**src/rtl/can_pkg.sv**
```systemverilog
// Shared CAN serial definitions: receiver state encoding and the bus idle level.
// Defining CAN_RX_PARITY_EN adds the PARITY receive state.
package can_pkg;

  localparam logic CAN_RECESSIVE = 1'b1;

  typedef enum logic [2:0] {
    RX_IDLE,
    RX_START,
    RX_DATA,
`ifdef CAN_RX_PARITY_EN
    RX_PARITY,
`endif
    RX_STOP,
    RX_WAIT_IDLE
  } can_rx_state_t;

endpackage

```
**src/rtl/can_bit_timer.sv**
```systemverilog
// Loadable bit-time down-counter; expire is high while the count sits at zero.
module can_bit_timer #(
  parameter int unsigned W = 4
) (
  input  logic         clk,
  input  logic         reset,
  input  logic         load,
  input  logic [W-1:0] load_val,
  output logic         expire
);

  logic [W-1:0] cnt;

  always_ff @(posedge clk) begin
    if (reset)
      cnt <= '0;
    else if (load)
      cnt <= load_val;
    else if (cnt != '0)
      cnt <= cnt - W'(1);
  end

  assign expire = (cnt == '0);

endmodule

```
**src/rtl/can_rx_deserializer.sv**
```systemverilog
// Mid-bit sampling CAN-style byte receiver with valid/ack holding register.
// Define CAN_RX_PARITY_EN to receive and check an even-parity bit before the stop bit.
module can_rx_deserializer
  import can_pkg::*;
#(
  parameter int unsigned CLKS_PER_BIT = 16,
  parameter int unsigned DATA_W       = 8
) (
  input  logic              clk,
  input  logic              reset,
  input  logic              can_rx,
  output logic [DATA_W-1:0] data_out,
  output logic              data_valid,
  input  logic              data_ack,
  output logic              rx_busy,
  output logic              frame_err,
  output logic              parity_err,
  output logic              overrun_err
);

  localparam int unsigned TW = $clog2(CLKS_PER_BIT);
  localparam int unsigned IW = $clog2(DATA_W + 1);
  localparam logic [TW-1:0] HALF_LOAD = TW'(CLKS_PER_BIT / 2 - 1);
  localparam logic [TW-1:0] FULL_LOAD = TW'(CLKS_PER_BIT - 1);
  localparam logic [IW-1:0] LAST_BIT  = IW'(DATA_W - 1);

  can_rx_state_t     state, state_next;
  logic              rx_meta, rx_s, rx_prev;
  logic [1:0]        sync_fill;
  logic              t_load, expire;
  logic [TW-1:0]     t_val;
  logic              shift_en, stop_smp, good;
  logic [IW-1:0]     bit_idx;
  logic [DATA_W-1:0] shreg;
  logic              par_bad;
`ifdef CAN_RX_PARITY_EN
  logic              par_smp;
`endif

  // rx_prev stays 0 until the sync flops hold real line samples, so a line
  // that is already low out of reset never looks like a start edge.
  always_ff @(posedge clk) begin
    if (reset) begin
      rx_meta   <= CAN_RECESSIVE;
      rx_s      <= CAN_RECESSIVE;
      sync_fill <= '0;
      rx_prev   <= 1'b0;
    end else begin
      rx_meta   <= can_rx;
      rx_s      <= rx_meta;
      sync_fill <= {sync_fill[0], 1'b1};
      rx_prev   <= sync_fill[1] & rx_s;
    end
  end

  can_bit_timer #(.W(TW)) u_timer (
    .clk      (clk),
    .reset    (reset),
    .load     (t_load),
    .load_val (t_val),
    .expire   (expire)
  );

  always_ff @(posedge clk) begin
    if (reset) state <= RX_IDLE;
    else       state <= state_next;
  end

  always_comb begin
    state_next = state;
    t_load     = 1'b0;
    t_val      = FULL_LOAD;
    shift_en   = 1'b0;
    stop_smp   = 1'b0;
`ifdef CAN_RX_PARITY_EN
    par_smp    = 1'b0;
`endif
    unique case (state)
      RX_IDLE:
        if (rx_prev && !rx_s) begin
          t_load     = 1'b1;
          t_val      = HALF_LOAD;
          state_next = RX_START;
        end
      RX_START:
        if (expire) begin
          if (rx_s == CAN_RECESSIVE) begin
            state_next = RX_IDLE;
          end else begin
            t_load     = 1'b1;
            state_next = RX_DATA;
          end
        end
      RX_DATA:
        if (expire) begin
          shift_en = 1'b1;
          t_load   = 1'b1;
          if (bit_idx == LAST_BIT) begin
`ifdef CAN_RX_PARITY_EN
            state_next = RX_PARITY;
`else
            state_next = RX_STOP;
`endif
          end
        end
`ifdef CAN_RX_PARITY_EN
      RX_PARITY:
        if (expire) begin
          par_smp    = 1'b1;
          t_load     = 1'b1;
          state_next = RX_STOP;
        end
`endif
      RX_STOP:
        if (expire) begin
          stop_smp   = 1'b1;
          state_next = (rx_s == CAN_RECESSIVE) ? RX_IDLE : RX_WAIT_IDLE;
        end
      RX_WAIT_IDLE:
        if (rx_s == CAN_RECESSIVE) state_next = RX_IDLE;
      default:
        state_next = RX_IDLE;
    endcase
  end

  // Right-shift LSB-first: after DATA_W samples bit i lands at position i.
  always_ff @(posedge clk) begin
    if (reset) begin
      bit_idx <= '0;
      shreg   <= '0;
    end else if (state == RX_START && t_load) begin
      bit_idx <= '0;
    end else if (shift_en) begin
      bit_idx <= bit_idx + IW'(1);
      shreg   <= {rx_s, shreg[DATA_W-1:1]};
    end
  end

`ifdef CAN_RX_PARITY_EN
  always_ff @(posedge clk) begin
    if (reset) begin
      par_bad    <= 1'b0;
      parity_err <= 1'b0;
    end else begin
      if (par_smp) par_bad <= (^shreg) ^ rx_s;
      parity_err <= stop_smp & rx_s & par_bad;
    end
  end
`else
  assign par_bad    = 1'b0;
  assign parity_err = 1'b0;
`endif

  assign good = stop_smp & rx_s & ~par_bad;

  always_ff @(posedge clk) begin
    if (reset) begin
      data_out    <= '0;
      data_valid  <= 1'b0;
      frame_err   <= 1'b0;
      overrun_err <= 1'b0;
    end else begin
      frame_err   <= stop_smp & ~rx_s;
      overrun_err <= good & data_valid & ~data_ack;
      if (good && (!data_valid || data_ack)) begin
        data_out   <= shreg;
        data_valid <= 1'b1;
      end else if (data_valid && data_ack) begin
        data_valid <= 1'b0;
      end
    end
  end

  assign rx_busy = (state != RX_IDLE);

endmodule

```
**config.mk**
```make
export PLATFORM = ihp-sg13g2
export DESIGN_NAME = can_rx_deserializer
export DESIGN_NICKNAME = d
export VERILOG_FILES = /design/src/rtl/can_pkg.sv /design/src/rtl/can_bit_timer.sv /design/src/rtl/can_rx_deserializer.sv
export SDC_FILE = /design/constraint.sdc
export NUM_CORES = 1
export LEC_CHECK = 0
export ABC_CLOCK_PERIOD_IN_PS = 2300
export BUFFER_PORTS_ARGS = -buffer_cell sg13g2_buf_1
export CAP_MARGIN = 20
export CORE_MARGIN = 25
export CORE_UTILIZATION = 35
export CTS_CLUSTER_DIAMETER = 200
export CTS_CLUSTER_SIZE = 6
export DETAILED_ROUTE_END_ITERATION = 8
export GPL_TIMING_DRIVEN = 0
export PLACE_DENSITY = 0.5
export SLEW_MARGIN = 20
export SYNTH_ARGS = -nofsm -noshare
export SYNTH_HDL_FRONTEND = slang
export SYNTH_SLANG_ARGS = --single-unit
```
**constraint.sdc**
```tcl
create_clock -name clk -period 2.3 [get_ports clk]
set_input_delay 0 -clock clk [delete_from_list [all_inputs] [get_ports clk]]
set_output_delay 0 -clock clk [all_outputs]
set_load 0.02 [all_outputs]
```
---- Word level (Yosys, flattened, before mapping) ----
Index checks and enable logic that the tools add are counted.
storage, ports and cells
  logic and storage cells ................. 73
  output and inout port bits .............. 13
  register bits after elaboration ......... 35
  input bits .............................. 4
cells by class
  reduce and logical (&&, ||, !) cells .... 16
  $add $sub $neg .......................... 2
  muxes and demuxes ....................... 23
  equal/unequal tests ..................... 11
  bitwise gates (word level) .............. 8
operators by type and width
  operator                                                            number
  3-bit two-way mux                                                   7
  4-bit two-way mux                                                   4
  3-bit case mux with 5 select lines                                  1
  2-bit != test, second input constant                                6
  1-bit two-way mux                                                   9
  3-bit by 2-bit == test with 1-bit output, second input constant     2
  6-bit AND reduction                                                 1
  1-bit AND                                                           5
  4-bit by 1-bit adder with 4-bit output, second input constant       1
  4-bit by 3-bit == test with 1-bit output, second input constant     1
  1-bit logical AND                                                   4
  4-bit zero test                                                     1
  2-bit nonzero test                                                  2
  4-bit nonzero test                                                  1
  4-bit by 1-bit subtractor with 4-bit output, second input constant  1
  3-bit by 1-bit == test with 1-bit output, second input constant     1
  3-bit == test, second input constant                                1
  3-bit zero test                                                     1
  1-bit inverter                                                      3
  1-bit case mux with 3 select lines                                  1
  3-bit nonzero test                                                  1
  1-bit zero test                                                     2
  2-bit two-way mux                                                   1
  2-bit AND reduction                                                 1
  2 further kinds                                                     2

---- Depth between registers and ports, before layout ----
Gate-level depths: netlist of run 1.
  word-level depth ........................ 7
  mapped depth ............................ 6
  depth with buffers taken out ............ 4

---- Cells and area by module ----
A second synthesis of run 1 with hierarchy kept.
second synthesis, totals
  cells, all modules ...................... 160
  area, all modules ....................... 2915.7 um^2
modules (own cells, without submodules)
  module               seq. area each (um^2)  cells each  instances  area an instance (um^2)
  can_rx_deserializer  1518.7                 135         1          2502.1
  can_bit_timer        196.0                  25          1          413.6

---- Worst setup path after synthesis of run 1 ----
Ideal clock, no wire load.
  path type ............................... register -> register
  start ................................... register u_timer.cnt[0]
  end ..................................... register data_out[5]
  required time ........................... 2178 ps
  setup slack ............................. 1259 ps
  period minus slack after synthesis ...... 1041 ps
  stages on the path, launching flop included .. 7
  arrival time ............................ 919 ps
  library setup time ...................... 122 ps
  buffers on the path ..................... 2
  path through ............................ dfrbpq_1 > nor4_2 > and4_1 > buf_8 > buf_16 > nand2b_1 > a21oi_1
between the ends
  word-level cells in the longest chain between the ends .. 5
ends and longest elaborated chain
  element                 RTL line                    RTL
  start, declared         can_bit_timer.sv:12         logic [W-1:0] cnt;
  start signal, assigned  can_bit_timer.sv:18         cnt <= load_val;
  start signal, assigned  can_bit_timer.sv:20         cnt <= cnt - W'(1);
  4-bit zero test         can_bit_timer.sv:23         assign expire = (cnt == '0);
  1-bit two-way mux       can_rx_deserializer.sv:115  if (expire) begin
  1-bit two-way mux       can_rx_deserializer.sv:78   unique case (state)
  1-bit AND               can_rx_deserializer.sv:154  assign good = stop_smp & rx_s & ~par_bad;
  1-bit logical AND       can_rx_deserializer.sv:165  if (good && (!data_valid || data_ack)) begin
  end signal, assigned    can_rx_deserializer.sv:166  data_out <= shreg;
  end, declared           can_rx_deserializer.sv:12   output logic [DATA_W-1:0] data_out,
No other way between the ends.
A chain may end at the register's enable or synchronous reset.

---- Worst setup path after layout of run 1 ----
  start ................................... register u_timer.cnt[0]
  end ..................................... register data_out[2]
The elaborated chain is that of the path after synthesis.

==> results by group, run 1 <==
Die
  • Die ar.: 20530 um^2
  • Tap Cells: 0
  • Core area: 8404 um^2
  • Die Y: 143.3 um
  • Ports: 17
  • Die X: 143.3 um
  • Starting Density: 36.25%
  • Row Count: 24

Routing
  • DRC viols: 0
  • Vias: 1315
  • DR WL Metal3: 2338 um
  • WL Metal2: 2456 um
  • Final wirelength: 4846 um
  • DR WL/cell: 19.54 um
  • Pre-Repair DR Iteration Count: 4
  • Remaining antenna violation count after routing: 0
  • Vias per cell: 5.302
  • Iter 0 DRT Violations: 51
  • Metal4 wire len: 52 um

Global route
  • GRT Total Usage: 3.527%
  • First-pass GRT wire length: 7855 um
  • Initial antenna violation count: 0
  • Vias in the first global route: 1328
  • Largest net degree at the start of global routing: 9
  • GRT Residual Overflow: 0

Layout
  • Layout net count: 249
  • # diodes: 0
  • Area growth, synth to finish: 20.37%
  • Post-route cell area: 3667 um^2
  • Share of cells above drive strength 1: 8.468%

Synthesis
  • Post-synthesis instance total: 174
  • Yosys top cell by area: dfrbpq_1
  • Syn. warnings: 1
  • Synth cell types: 32
  • Register area share after synthesis: 56.28%
  • Yosys top cell area share: 56.28%
  • Synth Area per Inst: 17.51 um^2
  • Main synth FF type: dfrbpq_1
  • Flops & latches, synth: 35
  • Most instantiated library cell after synthesis: dfrbpq_1
  • Synthesized area: 3046 um^2
  • Synth area leaders: dfrbpq_1 (56%), nand2_1 (6.7%), a21oi_1 (5.7%)
  • Post-synth top cells: dfrbpq_1 (35), nand2_1 (28), a21oi_1 (19), nor2_1 (15), nand2b_1 (11)

Timing
  • Fin. max-slew vios: 0
  • Slack of the critical path: 0.8760 ns
  • Setup TNS: 0 ns
  • Least-Margin Pin Slew: 0.3593 ns
  • Period utilization: 61.91%
  • Hold Fails Final Rpt: 0
  • Final worst clock skew: 0.004084 ns
  • RSZ-0062 raised after global routing: no
  • Fin Hold WS: 0.2689 ns
  • Max-fanout violation count: 0
  • Max Freq: 702.2 MHz
  • Tmin final: 1.424 ns
  • Relative slew slack: 85.67%
  • Final setup viols: 0

Power
  • Switching power: 0.1695 mW
  • Leak: 307.7 nW
  • Clock Power Share: 25.2%
  • Combinational fraction of design power: 3.5%
  • Sequential power share: 71.3%
  • Net Sw Frac: 14.61%
  • Peak supply drop: 1.477 mV
  • Pwr dens: 316.3 nW/um^2
  • Cell Int Power: 0.9899 mW

Clock network
  • Worst-Skew Late Latency: 0.22 ns
  • CTS root buf: buf_4
  • Clock transition at path regs: 0.04 ns
  • Postcts setup bufs: 0
  • H-tree depth reported by CTS: 3
  • CTS tree: built
  • Max clock buf depth: 2
  • CTS buffer count: 9
  • TritonCTS sink count: 35

Setup path
  • Worst setup EP type: flip-flop
  • CP arrival: 1.51 ns
  • R2R Setup Slk: 0.88 ns
  • Critical Path Start Type: flip-flop
  • CP max-delay cell: nor4_2
  • Levels on crit path: 7
  • Crit Path Max Fanout: 8
  • Crit path required time: 2.39 ns
  • Reg2reg start: u_timer.cnt[0]
  • Worst setup path start: u_timer.cnt[0]
  • CP Cell Sequence: nor4_2 > and4_1 > buf_8 > buf_16 > buf_1 > nand2_1 > a21oi_1
  • Max incr delay on CP: 0.34 ns
  • Worst Setup Path Type: reg -> reg
  • Cells on worst reg2reg path: 7
  • Family with the most delay on the worst path: simple AND/OR/NAND/NOR gates
  • Buffers & Inverters on Critical Path: 3

Placed design
  • Placer Congestion: 0.4602
  • Input/output buffers: 15
  • Placed wire-length estimate: 3733 um
  • DP Area: 3460 um^2
  • Post-place setup slack: 0.8534 ns

Worst hold path
  • Hold path cells: 1
  • HP Start: sync_fill[0]
  • Hold Crit Class: reg -> reg

Run status
  • Outcome: complete, no violations

Flow run
  • # Max-Cap Violations: 0
power by group through the flow:
stage / logic (mW) / clock network [mW] / registers (mW)
after floorplan: 0.0275 / 0 / 0.836
after global placement: 0.0338 / 0 / 0.837
final: 0.0404 / 0.292 / 0.827
after detailed placement: 0.0371 / 0 / 0.837
after global routing: 0.0458 / 0.335 / 0.826
after CTS: 0.0402 / 0.304 / 0.826
cell type report:
cell class / instances / area, um^2
tie: 36 / 261.3
clock buffer: 9 / 130.6
buffer: 10 / 157.9
clock inverter: 5 / 27.22
inverter: 7 / 38.10
timing repair buffer: 26 / 215.9
fill: 526 / 4737
multi-input combinational: 120 / 1121
sequential: 35 / 1715
cell usage in the layout, fill, tap and decap left out, types with 5 or more instances in the layout:
cell type  netlist  layout
nor2_1          15      15
inv_1            7      12
a21oi_1         19      19
buf_1            3      26
dfrbpq_1        35      35
buf_4            4      13
or2_1            5       5
tiehi            1      35
nand2b_1        11      11
o21ai_1          6       6
nor3_1           7       7
nand2_1         28      28
nor4_1           8       8
flip-flops by register name, indices dropped and copies added (netlist names):
register,cells
bit_idx,4
u_timer.cnt,4
state,3
rx_s,1
frame_err,1
shreg,8
rx_prev,1
sync_fill,2
data_out,8
overrun_err,1
rx_meta,1
data_valid,1
final timing paths:
| kind | to |
|---|---|
| min reg2reg | sync_fill[1] |
| max reg2reg | data_out[2] |
| max | data_out[2] |
| min | sync_fill[1] |
routing by layer:
layer / share of wire (%) / track usage, %
Metal3: 48 / 5.735
Metal4: 1.1 / 0
Metal5: 0 / 0
Metal2: 51 / 8.711
metrics by stage:
stage                     cells  utilization (%)  total power, mW
after floorplan             208                -           0.8638
after global placement      223            40.48           0.8710
after detailed placement    231            41.17           0.8736
after CTS                   248            43.63            1.171
after global routing        248            43.63            1.206
final                       248            43.63            1.160
worst reg2reg max path: cells and delay by family (launching register included):
family                 cells  stage delay [ns]
buffers and inverters      3             0.32
AND/OR/NAND/NOR            3             0.69
flip-flops                 1             0.22
AO/OA/AOI/OAI              1             0.08
kinds of logic after synthesis:
family	synth area share [%]
DFF	56.28
muxes	0.5956
AOI/OAI and AO/OA	8.754
other	0.4765
and+or+nand+nor	26.03
buffers and inverters	6.432
xor gates and xnor gates	1.429
repair_timing:
action                    4_1_cts  5_1_grt
gates resized for setup         0        0
hold endpoints to repair        3        0
hold buffers                    3        0
Note: power is estimated with default switching activity, not from simulation.
==> run 2, diff against run 1 <==
ABC_AREA = 1   (was unset)
ABC_CLOCK_PERIOD_IN_PS = 1500   (was 2300)
clock period = 1.5 ns   (was 2.3 ns; I/O delays follow)
==> run 2 against run 1 <==
Against the previous run: cell count is 1.2% higher; clock skew rose by 0.0019 ns; sequential power grew 79%; area after synthesis shrank 4.4%; core utilization up 0.77 points; flip-flop and latch count unchanged; power is 110% higher; critical path depth unchanged; critical endpoint is now data_out[3]; register-to-register slack got worse by 0.62 ns; critical path type unchanged; global-route usage grew 0.19 points.
==> results by group, run 2 <==
Setup path
  • Worst setup EP type: flip-flop
  • Max incr delay on CP: 0.26 ns
  • CP Cell Sequence: nand4_1 > nor2_2 > buf_1 > nand2_2 > buf_1 > nand2_1 > a21oi_1
  • Cells on worst reg2reg path: 7
  • Worst Setup Path Type: reg -> reg
  • Crit Path Max Fanout: 8
  • Reg2reg start: rx_s
  • Critical Path Start Type: flip-flop
  • Most frequent CP cell: buf_1
  • Crit path required time: 1.60 ns
  • R2R Setup Slk: 0.26 ns
  • CP max-delay cell: dfrbpq_1
  • CP arrival: 1.34 ns
  • Worst R2R End: data_out[3]

Timing
  • Least-Margin Pin Slew: 0.2058 ns
  • Tmin final: 1.241 ns
  • Final worst clock skew: 0.005993 ns
  • Max-fanout violation count: 0
  • Relative slew slack: 91.79%
  • Setup TNS: 0 ns
  • Slack of the critical path: 0.2595 ns
  • RSZ-0062 raised after global routing: no
  • Fin Hold WS: 0.08401 ns
  • Max Freq: 806.1 MHz
  • Fin. max-slew vios: 0
  • Final setup viols: 0
  • Hold Fails Final Rpt: 0
  • Period utilization: 82.70%

Synthesis
  • Synthesized area: 2912 um^2
  • Synth area leaders: dfrbpq_1 (59%), nand2_1 (7.5%), a21oi_1 (6.2%)
  • Yosys top cell by area: dfrbpq_1
  • Yosys top cell area share: 58.88%
  • Flops & latches, synth: 35
  • Register area share after synthesis: 58.88%
  • Most instantiated library cell after synthesis: dfrbpq_1
  • Post-synth top cells: dfrbpq_1 (35), nand2_1 (30), a21oi_1 (20), nor2_1 (20), inv_1 (15)
  • Syn. warnings: 1
  • Post-synthesis instance total: 180
  • Synth cell types: 22
  • Synth Area per Inst: 16.18 um^2
  • Main synth FF type: dfrbpq_1

Run status
  • Outcome: complete, no violations

Placed design
  • Placer Congestion: 0.4743
  • Post-place setup slack: 0.2610 ns
  • Input/output buffers: 14
  • Placed wire-length estimate: 3791 um

Global route
  • First-pass GRT wire length: 7884 um
  • GRT Total Usage: 3.721%
  • Largest net degree at the start of global routing: 9
  • Initial antenna violation count: 0
  • GRT Residual Overflow: 0
  • Vias in the first global route: 1340

Clock network
  • CTS buffer count: 9
  • Post-cts sizing count: 0
  • H-tree depth reported by CTS: 3
  • TritonCTS sink count: 35
  • Postcts setup bufs: 0
  • CTS root buf: buf_4
  • Clock transition at path regs: 0.04 ns
  • Max clock buf depth: 2
  • Worst-Skew Late Latency: 0.23 ns
  • CTS tree: built

Die
  • Core area: 7887 um^2
  • Tap Cells: 0
  • Die ar.: 19940 um^2
  • Ports: 17
  • Die X: 141.2 um
  • Die Y: 141.2 um
  • Row Count: 23
  • Starting Density: 36.92%

Routing
  • Pre-Repair DR Iteration Count: 4
  • Remaining antenna violation count after routing: 0
  • Final wirelength: 4783 um
  • WL Metal2: 2755 um
  • Vias per cell: 5.064
  • DR WL Metal3: 1978 um
  • DRC viols: 0
  • Iter 0 DRT Violations: 73
  • DR WL/cell: 19.06 um
  • Metal4 wire len: 50 um
  • Vias: 1271

Worst hold path
  • HP Start: data_ack
  • Hold path cells: 5
  • Hold Crit Class: in -> reg
  • Hold EP: data_out[0]

Layout
  • Layout net count: 252
  • # diodes: 0
  • Area growth, synth to finish: 20.25%
  • Most frequent cells in the layout: dfrbpq_1 (35), tiehi (35), nand2_1 (30)
  • Share of cells above drive strength 1: 7.570%
  • Top flop regs: data_out (8), shreg (8)

Power
  • Leak: 282.4 nW
  • Peak supply drop: 3.991 mV
  • Pwr dens: 691.4 nW/um^2

Flow run
  • # Max-Cap Violations: 0
-- run 2: cell count changes after synthesis, sizes merged, moves of 2 or more --
cell	before	now
nand2	28	33
buf	10	6
inv	7	16
xnor2	3	0
nand3	1	13
a221oi	2	0
or2	6	0
nor4	10	1
nor2	16	24
o21ai	6	11
nor2b	2	4
nand2b	11	4
-- run 2: how the worst max path moves through the flow --
stage	start	cells past startpoint	end	slack, ns
6_report	rx_s	7	data_out[3]	0.26
5_1_grt	rx_s	7	data_out[3]	0.09
4_1_cts	rx_s	7	data_out[3]	0.25
3_5_place_dp	rx_s	7	data_out[3]	0.26
3_3_place_gp	rx_s	5	data_out[5]	0.33
2_1_floorplan	rx_s	5	data_out[2]	0.60
-- run 2: area by class of cell --
type	count	area, um^2
tie cells	36	261.3
repair buffers	23	185.1
fillers	497	4385
multi-input cells	121	1040
clock buffers	9	130.6
flip-flops and latches	35	1715
clock inverters	5	27.22
inverters	16	92.53
plain buffers	6	50.80
-- run 2: timing repair --
action | CTS | global route
endpoints found under the hold margin | 5 | 0
hold buffers | 2 | 0
setup endpoints to repair | 0 | 0
-- run 2: power by group --
group / internal (mW) / switching (mW) / total [mW]
clock network: 0.229 / 0.224 / 0.453
registers: 1.42 / 0.0594 / 1.48
logic: 0.181 / 0.306 / 0.487
total: 1.83 / 0.588 / 2.42
-- run 2: cells by family after synthesis --
group                  Yosys count  share of synthesized area [%]
flip-flops                      35                          58.88
XOR/XNOR                         1                         0.4984
other                            2                         0.4984
AND/OR/NAND/NOR                 89                          25.55
buffers and inverters           22                          4.922
AO/OA/AOI/OAI                   31                          9.657
-- run 2: through the flow --
stage          util [%]  cells  power [mW]  area [um^2]
3_5_place_dp      41.98    235       1.982         3311
4_1_cts           44.40    251       2.446         3502
2_1_floorplan         -    214       1.858         3159
5_1_grt           44.40    251       2.566         3502
3_3_place_gp      41.34    228       1.954         3260
6_report          44.40    251       2.421         3502
-- run 2: critical path: cells and delay by family (launching register included) --
family                 cells  cell delay, ns
AO/OA/AOI/OAI              1            0.06
buffers and inverters      2            0.33
flip-flops                 1            0.26
AND/OR/NAND/NOR            4            0.48
-- run 2: metal layers --
layer | share of wire (%) | track usage (%)
Metal2 | 58 | 9.962
Metal3 | 41 | 5.460
Metal4 | 1.0 | 0
Metal5 | 0 | 0
==> run 3, diff against run 2 <==
ABC_CLOCK_PERIOD_IN_PS = 1200   (was 1500)
clock period = 1.2 ns   (was 1.5 ns; I/O delays follow)
==> run 3 against run 2 <==
Against the previous run: final area up 1.1%; critical endpoint is now shreg[6]; maximum frequency up 11%; routed wire length up 2.3%; via count up 3.3%; sequential share of layout area down 0.42 points; core utilization up 0.48 points; combinational power up 30%; count of clock-buffer cells in the layout unchanged; largest cell class unchanged.
==> results by group, run 3 (synthesis results as in run 2) <==
Run status
  • Outcome: complete, no violations

Setup path
  • Most frequent CP cell: nor2_2
  • CP max-delay cell: dfrbpq_1
  • CP Cell Sequence: nor2_2 > nand2b_1 > nor2_2 > nand2_2 > buf_4 > buf_2 > o21ai_1 > a21oi_1
  • Crit path required time: 1.31 ns
  • Cells on worst reg2reg path: 8
  • Worst setup EP type: flip-flop
  • CP arrival: 1.22 ns
  • Crit Path Max Fanout: 8
  • Worst Setup Path Type: reg -> reg
  • Critical Path Start Type: flip-flop
  • Max incr delay on CP: 0.21 ns

Timing
  • Final worst clock skew: 0.005197 ns
  • Fin. max-slew vios: 0
  • Max Freq: 896.6 MHz
  • Tmin final: 1.115 ns
  • Period utilization: 92.95%
  • Setup TNS: 0 ns
  • Fin Hold WS: 0.08941 ns
  • RSZ-0062 raised after global routing: yes
  • Final setup viols: 0
  • Least-Margin Pin Slew: 0.1961 ns
  • Relative slew slack: 92.18%
  • Max-fanout violation count: 0
  • Hold Fails Final Rpt: 0

Layout
  • Post-route cell area: 3540 um^2
  • Commonest non-fill, non-tap cell in the layout: tiehi
  • Top flop regs: data_out (8), shreg (8)
  • Area growth, synth to finish: 21.56%
  • Fin cells: 254
  • # diodes: 0
  • Layout net count: 255
  • Core Util, Final: 44.88%
  • Share of cells above drive strength 1: 9.843%
  • Most frequent cells in the layout: tiehi (35), dfrbpq_1 (33), nand2_1 (30)

Die
  • Tap Cells: 0
  • Die Y: 141.2 um
  • Die X: 141.2 um
  • Die ar.: 19940 um^2
  • Core area: 7887 um^2
  • Starting Density: 36.92%
  • Ports: 17
  • Row Count: 23

Worst hold path
  • Hold Crit Class: in -> reg
  • Hold path cells: 5

Clock network
  • TritonCTS sink count: 35
  • Worst-Skew Late Latency: 0.23 ns
  • Clock transition at path regs: 0.04 ns
  • CTS tree: built
  • Max clock buf depth: 2
  • H-tree depth reported by CTS: 3
  • CTS buffer count: 9
  • CTS root buf: buf_4

Power
  • Leak: 280.9 nW
  • Pwr dens: 861.2 nW/um^2
  • Peak supply drop: 5.144 mV

Routing
  • Pre-Repair DR Iteration Count: 4
  • Iter 0 DRT Violations: 99
  • Vias: 1313
  • DR WL/cell: 19.26 um
  • DRC viols: 0
  • Remaining antenna violation count after routing: 0
  • Final wirelength: 4893 um
  • Vias per cell: 5.169

Global route
  • GR peak layer: Metal2
  • Metal3 usage: 5.460%
  • GRT Total Usage: 3.747%
  • GR Layer Usage Metal2: 10.08%
  • Largest net degree at the start of global routing: 9
  • First-pass GRT wire length: 7963 um
  • GRT Residual Overflow: 0
  • Initial antenna violation count: 0
  • Vias in the first global route: 1351
  • Metal4 usage: 0%

Placed design
  • Placed insts: 235
  • Input/output buffers: 14
  • Placer Congestion: 0.4743
  • Placed wire-length estimate: 3791 um
  • DP Area: 3311 um^2

Flow run
  • # Max-Cap Violations: 0
## run 3: repair_timing
item | in CTS | in global routing
resized for setup | 1 | 5
setup buffers | 1 | 2
endpoints found under the hold margin | 5 | 0
cloned | 0 | 0
hold buffers | 2 | 0
pin swaps | 1 | 1
endpoints found under the setup margin | 8 | 13
## run 3: layout make-up
cell class / instances / area [um^2]
Timing Repair Buffer: 26 / 219.5
Sequential cell: 35 / 1718
Inverter: 16 / 92.53
Clock inverter: 5 / 27.22
Multi-Input combinational cell: 121 / 1040
Fill cell: 495 / 4347
Buffer: 6 / 50.80
Clock buffer: 9 / 130.6
Tie cell: 36 / 261.3
## run 3: worst paths after layout
kind	startpoint	end	slack, ns
worst max-delay path	u_timer.cnt[0]	shreg[6]	0.08
worst min-delay path	data_ack	data_out[0]	0.09
worst max register to register	u_timer.cnt[0]	shreg[6]	0.08
worst min register to register	sync_fill[0]	sync_fill[1]	0.27
## run 3: where the power goes
| part | internal, mW | switching (mW) |
|---|---|---|
| combinational | 0.240 | 0.391 |
| clock | 0.287 | 0.278 |
| sequential | 1.78 | 0.0742 |
## run 3: stage by stage
stage / power, mW / worst slack [ns]
final: 3.049 / 0.08465
after global routing: 3.233 / -0.005432
after CTS: 3.060 / 0.01464
after detailed placement: 2.478 / -0.03903
after global placement: 2.442 / 0.02719
after floorplan: 2.322 / 0.3048
## run 3: metal layers
metal | wire length [um] | share of wire [%]
Metal3 | 2007 | 41
Metal5 | 7 | 0.14
Metal2 | 2792 | 57
Metal4 | 85 | 1.7
## run 3: critical path, delay by kind of cell (launching register included)
kind | cells | cell delay, ns
DFF | 1 | 0.21
and+or+nand+nor | 4 | 0.42
buffers and inverters | 2 | 0.23
AOI/OAI and AO/OA | 2 | 0.16
